File: config.mk
export PLATFORM = asap7
export DESIGN_NAME = aes_byte_serializer_flat
export DESIGN_NICKNAME = d
export VERILOG_FILES = /design/src/rtl/aes_byte_serializer_if.sv /design/src/rtl/aes_byte_serializer.sv /design/src/flat_wrapper.sv
export SDC_FILE = /design/constraint.sdc
export NUM_CORES = 1
export LEC_CHECK = 0
export CAP_MARGIN = 20
export CORE_ASPECT_RATIO = 0.9
export CORE_UTILIZATION = 50
export CORNER = WC
export CTS_CLUSTER_SIZE = 12
export DETAILED_ROUTE_END_ITERATION = 16
export DONT_BUFFER_PORTS = 1
export HOLD_SLACK_MARGIN = 10.0
export PLACE_DENSITY = 0.65
export SLEW_MARGIN = 20
export SYNTH_ARGS = -nofsm -noshare
export SYNTH_HDL_FRONTEND = slang
export SYNTH_SLANG_ARGS = --single-unit
export TNS_END_PERCENT = 20
File: constraint.sdc
# times in ps, capacitances in fF
create_clock -name clk -period 1430 [get_ports clk]
set_input_delay 143 -clock clk [delete_from_list [all_inputs] [get_ports clk]]
set_output_delay 143 -clock clk [all_outputs]
set_load 10 [all_outputs]
File: src/rtl/aes_byte_serializer_if.sv
// Handshake bundle for the AES byte serializer: block-wide input side and
// byte-wide output side, plus status.
interface aes_byte_serializer_if #(
  parameter int unsigned BLOCK_W = 128,
  parameter int unsigned BYTE_W  = 8,
  parameter int unsigned IDX_W   = $clog2(BLOCK_W / BYTE_W)
);
  logic [BLOCK_W-1:0] in_block;
  logic               in_valid;
  logic               in_ready;
  logic [BYTE_W-1:0]  out_byte;
  logic               out_valid;
  logic               out_ready;
  logic               out_first;
  logic               out_last;
  logic [IDX_W-1:0]   out_idx;
  logic               busy;

  // Block producer / byte consumer side
  modport master (
    output in_block,
    output in_valid,
    input  in_ready,
    input  out_byte,
    input  out_valid,
    output out_ready,
    input  out_first,
    input  out_last,
    input  out_idx,
    input  busy
  );

  // Serializer side
  modport slave (
    input  in_block,
    input  in_valid,
    output in_ready,
    output out_byte,
    output out_valid,
    input  out_ready,
    output out_first,
    output out_last,
    output out_idx,
    output busy
  );
endinterface

File: src/rtl/aes_byte_serializer.sv
// Byte-serial transmitter for 128-bit AES blocks. Accepts a whole block and
// emits it MSB byte first. A single pending buffer lets the next block be
// taken while the current one streams, so consecutive blocks have no gap.
module aes_byte_serializer #(
  parameter int unsigned BLOCK_W = 128,
  parameter int unsigned BYTE_W  = 8
) (
  input logic                  clk,
  input logic                  rst,
  aes_byte_serializer_if.slave bus
);

  localparam int unsigned NBYTES = BLOCK_W / BYTE_W;
  localparam int unsigned IDX_W  = $clog2(NBYTES);
  localparam logic [IDX_W-1:0] LastIdx = IDX_W'(NBYTES - 1);

  typedef enum logic [0:0] {StIdle, StSend} state_e;

  state_e             state_q, state_d;
  logic [BLOCK_W-1:0] shift_q, shift_d;
  logic [BLOCK_W-1:0] pend_q, pend_d;
  logic [IDX_W-1:0]   idx_q, idx_d;
  logic               pend_full_q, pend_full_d;

  logic send;
  logic in_ready;
  logic accept;
  logic xfer;
  logic last_xfer;

  assign send      = (state_q == StSend);
  assign in_ready  = !rst && !pend_full_q;
  assign accept    = bus.in_valid && in_ready;
  assign xfer      = send && bus.out_ready;
  assign last_xfer = xfer && (idx_q == LastIdx);

  // Outputs are forced to zero outside SEND so reset clears them at once
  assign bus.in_ready  = in_ready;
  assign bus.out_valid = send;
  assign bus.out_byte  = send ? shift_q[BLOCK_W-1 -: BYTE_W] : '0;
  assign bus.out_idx   = send ? idx_q : '0;
  assign bus.out_first = send && (idx_q == '0);
  assign bus.out_last  = send && (idx_q == LastIdx);
  assign bus.busy      = send || pend_full_q;

  // Next-state: load, shift, pending-buffer refill and bypass
  always_comb begin
    state_d     = state_q;
    shift_d     = shift_q;
    pend_d      = pend_q;
    idx_d       = idx_q;
    pend_full_d = pend_full_q;

    unique case (state_q)
      StIdle: begin
        if (accept) begin
          shift_d = bus.in_block;
          idx_d   = '0;
          state_d = StSend;
        end
      end
      StSend: begin
        // An accept on the last beat bypasses the pending buffer
        if (accept && !last_xfer) begin
          pend_d      = bus.in_block;
          pend_full_d = 1'b1;
        end
        if (xfer) begin
          if (!last_xfer) begin
            shift_d = shift_q << BYTE_W;
            idx_d   = idx_q + IDX_W'(1);
          end else if (pend_full_q) begin
            shift_d     = pend_q;
            pend_full_d = 1'b0;
            idx_d       = '0;
          end else if (accept) begin
            shift_d = bus.in_block;
            idx_d   = '0;
          end else begin
            idx_d   = '0;
            state_d = StIdle;
          end
        end
      end
      default: state_d = StIdle;
    endcase
  end

  // State register with asynchronous reset
  always_ff @(posedge clk or posedge rst) begin
    if (rst) begin
      state_q     <= StIdle;
      shift_q     <= '0;
      pend_q      <= '0;
      idx_q       <= '0;
      pend_full_q <= 1'b0;
    end else begin
      state_q     <= state_d;
      shift_q     <= shift_d;
      pend_q      <= pend_d;
      idx_q       <= idx_d;
      pend_full_q <= pend_full_d;
    end
  end

endmodule
File: src/flat_wrapper.sv
// flat-port wrapper written by rule: the top's interface ports become plain ports
module aes_byte_serializer_flat 
#(
  parameter int unsigned BLOCK_W = 128,
  parameter int unsigned BYTE_W  = 8
)
  (clk, rst, bus_in_block, bus_in_valid, bus_in_ready, bus_out_byte, bus_out_valid, bus_out_ready, bus_out_first, bus_out_last, bus_out_idx, bus_busy);
  aes_byte_serializer_if #(.BLOCK_W(BLOCK_W), .BYTE_W(BYTE_W)) bus_i ();
  input logic clk;
  input logic rst;
  input wire logic [$bits(bus_i.in_block)-1:0] bus_in_block;
  input wire logic [$bits(bus_i.in_valid)-1:0] bus_in_valid;
  output wire logic [$bits(bus_i.in_ready)-1:0] bus_in_ready;
  output wire logic [$bits(bus_i.out_byte)-1:0] bus_out_byte;
  output wire logic [$bits(bus_i.out_valid)-1:0] bus_out_valid;
  input wire logic [$bits(bus_i.out_ready)-1:0] bus_out_ready;
  output wire logic [$bits(bus_i.out_first)-1:0] bus_out_first;
  output wire logic [$bits(bus_i.out_last)-1:0] bus_out_last;
  output wire logic [$bits(bus_i.out_idx)-1:0] bus_out_idx;
  output wire logic [$bits(bus_i.busy)-1:0] bus_busy;
  assign bus_i.in_block = bus_in_block;
  assign bus_i.in_valid = bus_in_valid;
  assign bus_in_ready = bus_i.in_ready;
  assign bus_out_byte = bus_i.out_byte;
  assign bus_out_valid = bus_i.out_valid;
  assign bus_i.out_ready = bus_out_ready;
  assign bus_out_first = bus_i.out_first;
  assign bus_out_last = bus_i.out_last;
  assign bus_out_idx = bus_i.out_idx;
  assign bus_busy = bus_i.busy;
  aes_byte_serializer #(.BLOCK_W(BLOCK_W), .BYTE_W(BYTE_W)) u_core (.clk(clk), .rst(rst), .bus(bus_i));
endmodule
==> metrics.txt, run 1 <==
count of pins on the block boundary ~150; initial detailed-routing violation count 516; Resize count post-CTS 0; number of vias per cell after detailed routing between 8 and 9; effective utilization at floorplan 50.9%; final-layout worst hold slack 29.4 ps; post-layout minimum cycle time 854 ps; number of cells in the finished layout apart from fillers 1839; clock network latency to the later pin of the worst-skew pair 132 ps; TritonCTS clock tree done; Setup Total Neg Slack 0 ps; Final period util 59.8%; die outline area ~530 um2; global route total overflow 0; most frequently used flop master after synthesis DFFASRHQNx1_ASAP7_75t_R; flops & latches, synth about 260; antenna diode count 0; number of buffers inserted to repair setup after CTS 0; fraction of synthesis flops using an asynchronous set or reset pin 100%; total via count after detailed routing 16176; startpoint kind of the worst setup timing path flip-flop; Root Driver BUFx8_ASAP7_75t_R; H-tree lvl count 1; Post-DRT Antenna Nets 0; static power due to leakage between 2 and 2.5 uW; status completed; total count of max-transition violations in the final report 0; number of cell rows 73; wire length of the first global-routing pass 8090 um; multi-input logic area just under 100 um2; DP Cell Count between 1500 and 2000; Final #Nets 1826; slew at the pin closest to its max-slew limit 253 ps; Total Routing Usage GR 11.8%; number of fill cells in the layout 2275; final HPWL from detailed placement 3070 um; max-cap violation count 0; share of synthesized area occupied by flip-flops and latches between 40% and 50%; RSZ-0062 raised after global routing false; cell with the biggest individual delay on the critical path AND5x1_ASAP7_75t_R; peak supply drop 1080 uV; kind of capture point of the worst setup path primary output; Synth cell types 37; number of hold buffers added after cts 0; mean routed wirelength per cell 2.92 um; worst hold-check path type in2async; Post-Route WL 5380 um; largest family of logic cells by synthesized area compound AO/OA/AOI/OAI gates; post-synthesis adder-cell area fraction 0%; CP peak stage delay 157 ps; final number of setup-violating endpoints 0; quantity of I/O buffers inserted on ports 0; worst endpoint data arrival time 711 ps; Clock Sink Count 262; number of hold violations in the final report 0; first-pass iteration count of the detailed router 4; relative max-transition margin between 20% and 30%; post-synthesis simple-gate area fraction 13.9%; worst-path fanout max 33; number of remaining DRC errors 0; overall die height about 22 um; Core Box Area 437 um2; CTS Buffer Depth 3; weighted congestion reported at the end of routability-driven placement between 0.5 and 0.6; synthesized-area fraction occupied by xor and xnor cells 0.144%; number of global-route vias before repair 14312; die extent in x 24.3 um; cts bufs inserted 25; Synth Cell Area 223 um2; clock skew after layout 13.2 ps; total power between 800 and 900 uW; Power Density 3720 nW/um2; fraction of layout instances using a drive strength above 1 19.6%; clock input transition at the sequential cells of the worst setup and hold paths 19 ps; critical setup path kind reg2out; maximum number of pins on one net before global-route repair 139; Sequential Area around 99 um2; synth-to-layout area growth 5.10%; list of cells traversed by the critical path BUFx2, INVx1, AND5x1; Mapped Cells approximately 1600; synthesized-area fraction occupied by ao, oa, aoi and oai cells between 20 and 30%; worst path required time 1287 ps; FMAX 1.17 GHz; average footprint of a synthesized cell around 0.14 um2; warnings from Yosys 1
[per-stage QoR]
| step | worst slack, ps | utilization (%) | instance area [um2] |
|---|---|---|---|
| floorplan | 289 | - | 234 |
| global placement | 622 | 51.6 | 226 |
| detailed placement | 618 | 51.6 | 226 |
| CTS | 562 | 53.3 | 233 |
| global route | 542 | 53.5 | 234 |
| finish | 576 | 53.5 | 234 |
[cell usage in the layout, fill, tap and decap left out, types with 2 or more instances in the layout]
cell type                  n
BUFx24_ASAP7_75t_R         2
AND5x1_ASAP7_75t_R         9
OA211x2_ASAP7_75t_R        8
BUFx3_ASAP7_75t_R          8
AND3x1_ASAP7_75t_R         3
TIEHIx1_ASAP7_75t_R      262
AO221x2_ASAP7_75t_R      109
NAND2x1_ASAP7_75t_R       20
BUFx8_ASAP7_75t_R          4
BUFx2_ASAP7_75t_R          5
AO211x2_ASAP7_75t_R        2
INVx1_ASAP7_75t_R        261
OR3x1_ASAP7_75t_R        136
OAI22x1_ASAP7_75t_R      119
OA21x2_ASAP7_75t_R       129
DFFASRHQNx1_ASAP7_75t_R  262
NOR2x1_ASAP7_75t_R        14
OR4x1_ASAP7_75t_R          3
BUFx5_ASAP7_75t_R         11
AO221x1_ASAP7_75t_R       25
AO32x1_ASAP7_75t_R         3
AND2x2_ASAP7_75t_R        18
OAI21x1_ASAP7_75t_R        4
AO31x2_ASAP7_75t_R         2
AND4x1_ASAP7_75t_R       119
BUFx16f_ASAP7_75t_R       22
AO21x1_ASAP7_75t_R       120
[cell usage after synthesis (2+ instances only)]
library cell	n	share of area [%]
DFFASRHQNx1_ASAP7_75t_R	262	45
AND3x1_ASAP7_75t_R	3	0.12
OA21x2_ASAP7_75t_R	129	5.9
AO221x1_ASAP7_75t_R	25	1.6
OA211x2_ASAP7_75t_R	8	0.42
BUFx4f_ASAP7_75t_R	2	0.10
AND2x2_ASAP7_75t_R	18	0.71
BUFx2_ASAP7_75t_R	134	4.4
AND4x1_ASAP7_75t_R	119	5.4
AO211x2_ASAP7_75t_R	2	0.21
AO221x2_ASAP7_75t_R	109	7.8
NOR2x1_ASAP7_75t_R	14	0.55
BUFx3_ASAP7_75t_R	23	0.90
AO31x2_ASAP7_75t_R	2	0.21
OAI21x1_ASAP7_75t_R	4	0.21
INVx1_ASAP7_75t_R	262	5.1
BUFx6f_ASAP7_75t_R	4	0.26
OR3x1_ASAP7_75t_R	136	5.3
OR4x1_ASAP7_75t_R	3	0.14
OAI22x1_ASAP7_75t_R	119	7.8
AO32x1_ASAP7_75t_R	3	0.16
AO21x1_ASAP7_75t_R	120	4.7
AND5x1_ASAP7_75t_R	9	0.47
BUFx12f_ASAP7_75t_R	11	1.3
NAND2x1_ASAP7_75t_R	20	0.79
[state kept, by name (all words and copies together), names as in the netlist]
signal / count
u_core.pend_q: 128
u_core.shift_q: 128
u_core.idx_q: 4
u_core.bus.out_valid: 1
u_core.pend_full_q: 1
[path summary, 6_finish.rpt]
check,slack (ps),startpoint,depth (start not counted),to
max,576,u_core.bus.out_valid$_DFF_PP0_,3,bus_out_first
min,29,rst,1,u_core.shift_q[14]$_DFFE_PP0P_
max reg2reg,594,u_core.bus.out_valid$_DFF_PP0_,8,u_core.pend_q[76]$_DFFE_PP0P_
min reg2reg,101,u_core.pend_q[125]$_DFFE_PP0P_,2,u_core.shift_q[125]$_DFFE_PP0P_
max in group asynchronous,1159,rst,4,u_core.shift_q[99]$_DFFE_PP0P_
min in group clk,33,bus_out_ready,2,u_core.idx_q[0]$_DFFE_PP0P_
[routing by layer]
metal,global-route usage (%),routed length (um),vias up
M1,-,-,5578
M5,3.30,256,0
M4,3.61,664,153
M7,0,0,-
M3,23.0,2550,1249
M6,0,0,0
M2,28.3,1910,9196
[report_power, final]
group	switching (uW)	total (uW)	leakage (uW)	internal [uW]
sequential	69.7	362	0.621	292
combinational	180	358	1.38	177
clock	62.2	152	0.169	89.8
total	312	872	2.17	558
[final cells by class]
class | instances | share of cell area [%]
tap | 146 | 1.82
inverter | 264 | 4.98
clock buffer | 26 | 3.31
sequential | 262 | 42.4
timing repair buffer | 27 | 1.44
multi-input combinational | 852 | 41.2
tie | 262 | 4.89
[logic make-up (layout without fill, tap and decap cells)]
| group | count (synthesis) | in the layout |
|---|---|---|
| AO/OA/AOI/OAI | 523 | 523 |
| other | 1 | 262 |
| buffers and inverters | 438 | 317 |
| flip-flops | 262 | 262 |
| AND/OR/NAND/NOR | 327 | 327 |
| XOR/XNOR | 2 | 2 |
[critical path: cells and delay by family, from the launching register on]
family	cells	cell delay, ps
buffers and inverters	2	270
AND/OR/NAND/NOR	1	157
flip-flops	1	148
Power figures use the tool's default switching activity.
==> run 2: changes to the inputs <==
==> constraint.sdc (replaced) <==
# times in ps, capacitances in fF
create_clock -name clk -period 795 [get_ports clk]
set_input_delay 79.5 -clock clk [delete_from_list [all_inputs] [get_ports clk]]
set_output_delay 79.5 -clock clk [all_outputs]
set_load 10 [all_outputs]
==> run 2 against run 1 <==
Die area unchanged. Final cell count grew 13%. Critical endpoint is now u_core.shift_q[68]$_DFFE_PP0P_. Critical path depth rose by 3. Critical path type is now reg2reg. Global-route usage increased by 0.54 points. Sequential power increased by 80%.
==> metrics.txt, run 2 (synthesis gave the netlist of run 1 again) <==
clock skew after layout 13.9 ps; number of hold violations in the final report 0; number of vias per cell after detailed routing 8.40; list of cells traversed by the critical path OR2x6, INVx5, AND3x1, AO21x2, BUFx2, AO221x2; number of fill cells in the layout 2339; quantity of I/O buffers inserted on ports 0; worst-path fanout max 34; reg-to-reg setup timing slack 155 ps; final HPWL from detailed placement 3230 um; die extent in x 24.3 um; Sequential Area 99.3 um2; total via count after detailed routing 17407; maximum number of pins on one net before global-route repair 139; fraction of layout instances using a drive strength above 1 between 20 and 30%; post-layout minimum cycle time approximately 640 ps; first-pass iteration count of the detailed router 4; count of pins on the block boundary around 150; Top delay family on crit path compound AO/OA/AOI/OAI gates; H-tree lvl count 1; Post-Route WL 5620 um; overall die height 22.0 um; clock network latency to the later pin of the worst-skew pair 133 ps; wire length of the first global-routing pass 8480 um; number of buffers inserted to repair setup after CTS 0; Setup Total Neg Slack 0 ps; Total Routing Usage GR 12.4%; Core Box Area 437 um2; total power 1600 uW; TritonCTS clock tree done; RSZ-0062 raised after global routing false; Final #Nets roughly 2100; worst path required time between 800 and 900 ps; antenna diode count 0; worst hold-check path type in2reg; effective utilization at floorplan 50.9%; clock input transition at the sequential cells of the worst setup and hold paths 18 ps; die outline area 534 um2; Root Driver BUFx8_ASAP7_75t_R; static power due to leakage 2.44 uW; sum of buffers and inverters on the critical path 2; cell with the biggest individual delay on the critical path AO21x2_ASAP7_75t_R; biggest registers after layout u_core.pend_q (128), u_core.shift_q (128), u_core.idx_q (4); mean routed wirelength per cell 2.71 um; multi-input logic area just under 100 um2; slew at the pin closest to its max-slew limit 256 ps; peak supply drop 2300 uV; Power Density 6350 nW/um2; FMAX 1.56 GHz; number of global-route vias before repair 15137; cts bufs inserted 25; total count of max-transition violations in the final report 0; weighted congestion reported at the end of routability-driven placement 0.542; critical setup path kind reg2reg; Clock Sink Count 262; most frequent cells in the layout 262 x DFFASRHQNx1_ASAP7_75t_R, 262 x TIEHIx1_ASAP7_75t_R, 261 x INVx1_ASAP7_75t_R; number of remaining DRC errors 0; max-cap violation count 0; initial detailed-routing violation count approximately 630; relative max-transition margin a little over 20%; startpoint kind of the worst setup timing path flip-flop; synth-to-layout area growth 13.0%; Final period util 80.5%; worst endpoint data arrival time 731 ps; final number of setup-violating endpoints 0; status completed; CTS Buffer Depth 3; Post-DRT Antenna Nets 0; number of cell rows 73; global route total overflow 0; kind of capture point of the worst setup path flip-flop; CP peak stage delay 129 ps
[run 2: area by class of cell]
type | instances | area share (%)
clock buffer | 26 | 3.08
sequential | 262 | 39.4
timing repair buffer | 260 | 8.34
inverter | 264 | 4.63
tie | 262 | 4.55
tap | 146 | 1.69
multi-input combinational | 852 | 38.3
[run 2: worst register-to-register path, stage delays in order, from the launching register on]
cell	delay [ps]
DFFASRHQNx1_ASAP7_75t_R	109
OR2x6_ASAP7_75t_R	53
INVx5_ASAP7_75t_R	25
AND3x1_ASAP7_75t_R	71
AO21x2_ASAP7_75t_R	130
BUFx2_ASAP7_75t_R	124
AO221x2_ASAP7_75t_R	86
[run 2: layer usage]
| layer | global-route usage (%) | vias up | wire, um |
|---|---|---|---|
| M5 | 2.40 | 2 | 169 |
| M3 | 25.1 | 1456 | 2760 |
| M2 | 30.3 | 9727 | 2000 |
| M7 | 0 | - | 0 |
| M4 | 2.77 | 178 | 696 |
| M1 | - | 6044 | - |
| M6 | 0 | 0 | 0 |
[run 2: path summary, 6_finish.rpt]
| path | start | endpoint | depth (start not counted) |
|---|---|---|---|
| setup / recovery | u_core.idx_q[3]$_DFFE_PP0P_ | u_core.shift_q[68]$_DFFE_PP0P_ | 6 |
| hold reg to reg | u_core.pend_q[125]$_DFFE_PP0P_ | u_core.shift_q[125]$_DFFE_PP0P_ | 2 |
| setup reg to reg | u_core.idx_q[3]$_DFFE_PP0P_ | u_core.shift_q[68]$_DFFE_PP0P_ | 6 |
| max in group asynchronous | rst | u_core.pend_q[61]$_DFFE_PP0P_ | 4 |
| hold / removal | bus_in_block[15] | u_core.shift_q[15]$_DFFE_PP0P_ | 3 |
| min in group asynchronous | rst | u_core.pend_q[7]$_DFFE_PP0P_ | 3 |
[run 2: power by group]
part | switching (uW) | internal (uW)
clock network | 114 | 162
logic | 335 | 336
registers | 126 | 525
[run 2: what timing repair did]
action | in CTS | in global routing
endpoints found under the hold margin | 270 | 44
hold buffers | 175 | 42
gates resized for setup | 0 | 0
[run 2: per-stage QoR]
stage	area, um2	instances	setup WS [ps]	hold slack [ps]	util [%]
after floorplan	234	1814	77.6	103	-
after global placement	227	1823	174	100	51.9
after detailed placement	227	1823	174	101	51.9
after CTS	248	2024	162	10.0	56.6
after global routing	252	2072	141	10.0	57.6
final	252	2072	155	15.1	57.6
==> run 3: changes to the inputs <==
==> constraint.sdc (replaced) <==
# times in ps, capacitances in fF
create_clock -name clk -period 620 [get_ports clk]
set_input_delay 62 -clock clk [delete_from_list [all_inputs] [get_ports clk]]
set_output_delay 62 -clock clk [all_outputs]
set_load 10 [all_outputs]
==> run 3 against run 2 <==
Sequential share of layout area is 0.77 points lower. Maximum frequency is 6.0% higher. Combinational power up 32%. Register-to-register slack got worse by 140 ps. Clock skew increased by 1.1 ps. Clock power rose by 28%. Final area up 2.0%. Sequential power rose by 28%. Clock-buffer cell count did not move. Critical path depth rose by 2. Final cell count grew 3.2%. Worst setup slack worse by 140 ps.
==> metrics.txt, run 3 (synthesis gave the netlist of run 1 again) <==
Final #Nets 2125; list of cells traversed by the critical path OR2x6, INVx5, AND3x1, BUFx6f, BUFx3, OR3x1, BUFx2, OA21x2; synth-to-layout area growth 15.3%; PnR worst setup slack 16.3 ps; routed length on M3 2840 um; effective utilization at floorplan roughly half; number of remaining DRC errors 0; kind of capture point of the worst setup path flip-flop; setup slack at placement 62.3 ps; biggest registers after layout u_core.pend_q (128), u_core.shift_q (128), u_core.idx_q (4); FMAX 1.66 GHz; H-tree lvl count 1; Setup Total Neg Slack 0 ps; TritonCTS clock tree done; Core Box Area 437 um2; peak supply drop 2310 uV; number of hold violations in the final report 0; routed wl M4 654 um; clock skew after layout 15.1 ps; Power Density 8070 nW/um2; count of pins on the block boundary 149; final number of setup-violating endpoints 0; worst hold-check path type in2reg; number of hold buffers added after cts 267; post-layout minimum cycle time 604 ps; Resize count post-CTS 0; Clock Sink Count between 200 and 300; wire length of the first global-routing pass between 8000 and 9000 um; CP peak stage delay roughly 110 ps; clock network latency to the later pin of the worst-skew pair roughly 130 ps; cell with the biggest individual delay on the critical path DFFASRHQNx1_ASAP7_75t_R; overall die height 22.0 um; clock input transition at the sequential cells of the worst setup and hold paths ~18 ps; Post-Route WL around 5700 um; status completed; weighted congestion reported at the end of routability-driven placement 0.542; Root Driver BUFx8_ASAP7_75t_R; number of cell rows 73; FF-to-FF End u_core.pend_q[96]$_DFFE_PP0P_; number of vias per cell after detailed routing around 8.3; maximum number of pins on one net before global-route repair 116; final HPWL from detailed placement approximately 3300 um; critical setup path kind reg2reg; number of fill cells in the layout 2294; sum of routed wire segments on M2 approximately 2000 um; CTS Buffer Depth 3; die outline area 534 um2; number of cells traversed by the worst hold path 4; total via count after detailed routing 17852; cts bufs inserted 25; relative max-transition margin 13.1%; initial detailed-routing violation count 627; slew at the pin closest to its max-slew limit 278 ps; number of buffers inserted to repair setup after CTS 0; worst path required time 711 ps; beginning of the worst register-to-register path u_core.idx_q[3]$_DFFE_PP0P_; antenna diode count 0; number of global-route vias before repair 15861; most frequent cells in the layout 288 x BUFx2_ASAP7_75t_R, 262 x DFFASRHQNx1_ASAP7_75t_R, 262 x TIEHIx1_ASAP7_75t_R; Total Routing Usage GR between 10% and 20%; startpoint of the most critical hold path bus_in_block[120]; global route total overflow 0; number of cells traversed by the worst register-to-register path 8; die extent in x 24.3 um; fraction of layout instances using a drive strength above 1 31.6%; static power due to leakage around 2.6 uW; mean routed wirelength per cell 2.67 um; Post-DRT Antenna Nets 0; commonest non-fill, non-tap cell in the layout BUFx2_ASAP7_75t_R; worst endpoint data arrival time roughly 690 ps; worst-path fanout max 40; Final period util 97.4%; reg-to-reg setup timing slack 16 ps; total count of max-transition violations in the final report 0; startpoint kind of the worst setup timing path flip-flop; Hold Path Sink u_core.shift_q[120]$_DFFE_PP0P_; quantity of I/O buffers inserted on ports 0; RSZ-0062 raised after global routing false; first-pass iteration count of the detailed router 4; max-cap violation count 0
[run 3: cell count changes in the layout (fill, tap and decap cells not counted), sizes merged]
| cell | before | now |
|---|---|---|
| BUF | 286 | 352 |
[run 3: per-stage QoR]
step | cells | area [um2] | util (%) | total power, uW | hold WS [ps]
after floorplan | 1814 | 234 | - | 1620 | 87.2
after global placement | 1843 | 229 | 52.3 | 1660 | 73.3
after detailed placement | 1843 | 229 | 52.3 | 1670 | 74.7
after CTS | 2136 | 256 | 58.6 | 2060 | 10.5
after global routing | 2138 | 257 | 58.7 | 2130 | 10.4
final | 2138 | 257 | 58.7 | 2070 | 16.6
[run 3: layer usage]
metal / global-route usage, % / share of wire, %
M7: 0 / 0
M6: 0 / 0
M5: 2.27 / 3.2
M4: 2.47 / 11
M3: 26.1 / 50
M2: 30.4 / 35
[run 3: where the power goes]
group	internal [uW]	switching, uW
sequential	673	161
combinational	446	439
clock	207	146
total	1330	746
[run 3: how the worst max path moves through the flow]
stage               depth (start not counted)                               to  slack (ps)                        start
global route                                8    u_core.pend_q[83]$_DFFE_PP0P_           2  u_core.idx_q[3]$_DFFE_PP0P_
floorplan                                   6   u_core.shift_q[10]$_DFFE_PP0P_          56                          rst
detailed placement                          7  u_core.shift_q[127]$_DFFE_PP0P_          62  u_core.idx_q[3]$_DFFE_PP0P_
global placement                            7  u_core.shift_q[127]$_DFFE_PP0P_          62  u_core.idx_q[3]$_DFFE_PP0P_
CTS                                         8    u_core.pend_q[97]$_DFFE_PP0P_          24  u_core.idx_q[3]$_DFFE_PP0P_
finish                                      8    u_core.pend_q[96]$_DFFE_PP0P_          16  u_core.idx_q[3]$_DFFE_PP0P_
[run 3: final cells by class]
| cell class | count | area [um2] | share of cell area (%) |
|---|---|---|---|
| multi-input combinational | 852 | 96.4 | 37.5 |
| tie | 262 | 11.5 | 4.46 |
| clock buffer | 26 | 7.76 | 3.02 |
| tap | 146 | 4.26 | 1.66 |
| inverter | 264 | 11.7 | 4.54 |
| sequential | 262 | 99.3 | 38.7 |
| timing repair buffer | 326 | 26.0 | 10.1 |
[run 3: critical path, delay by kind of cell, from the launching register on]
family | cells | cell delay (ps)
compound gates | 1 | 30
buf+inv | 4 | 208
flops | 1 | 108
simple gates | 3 | 177
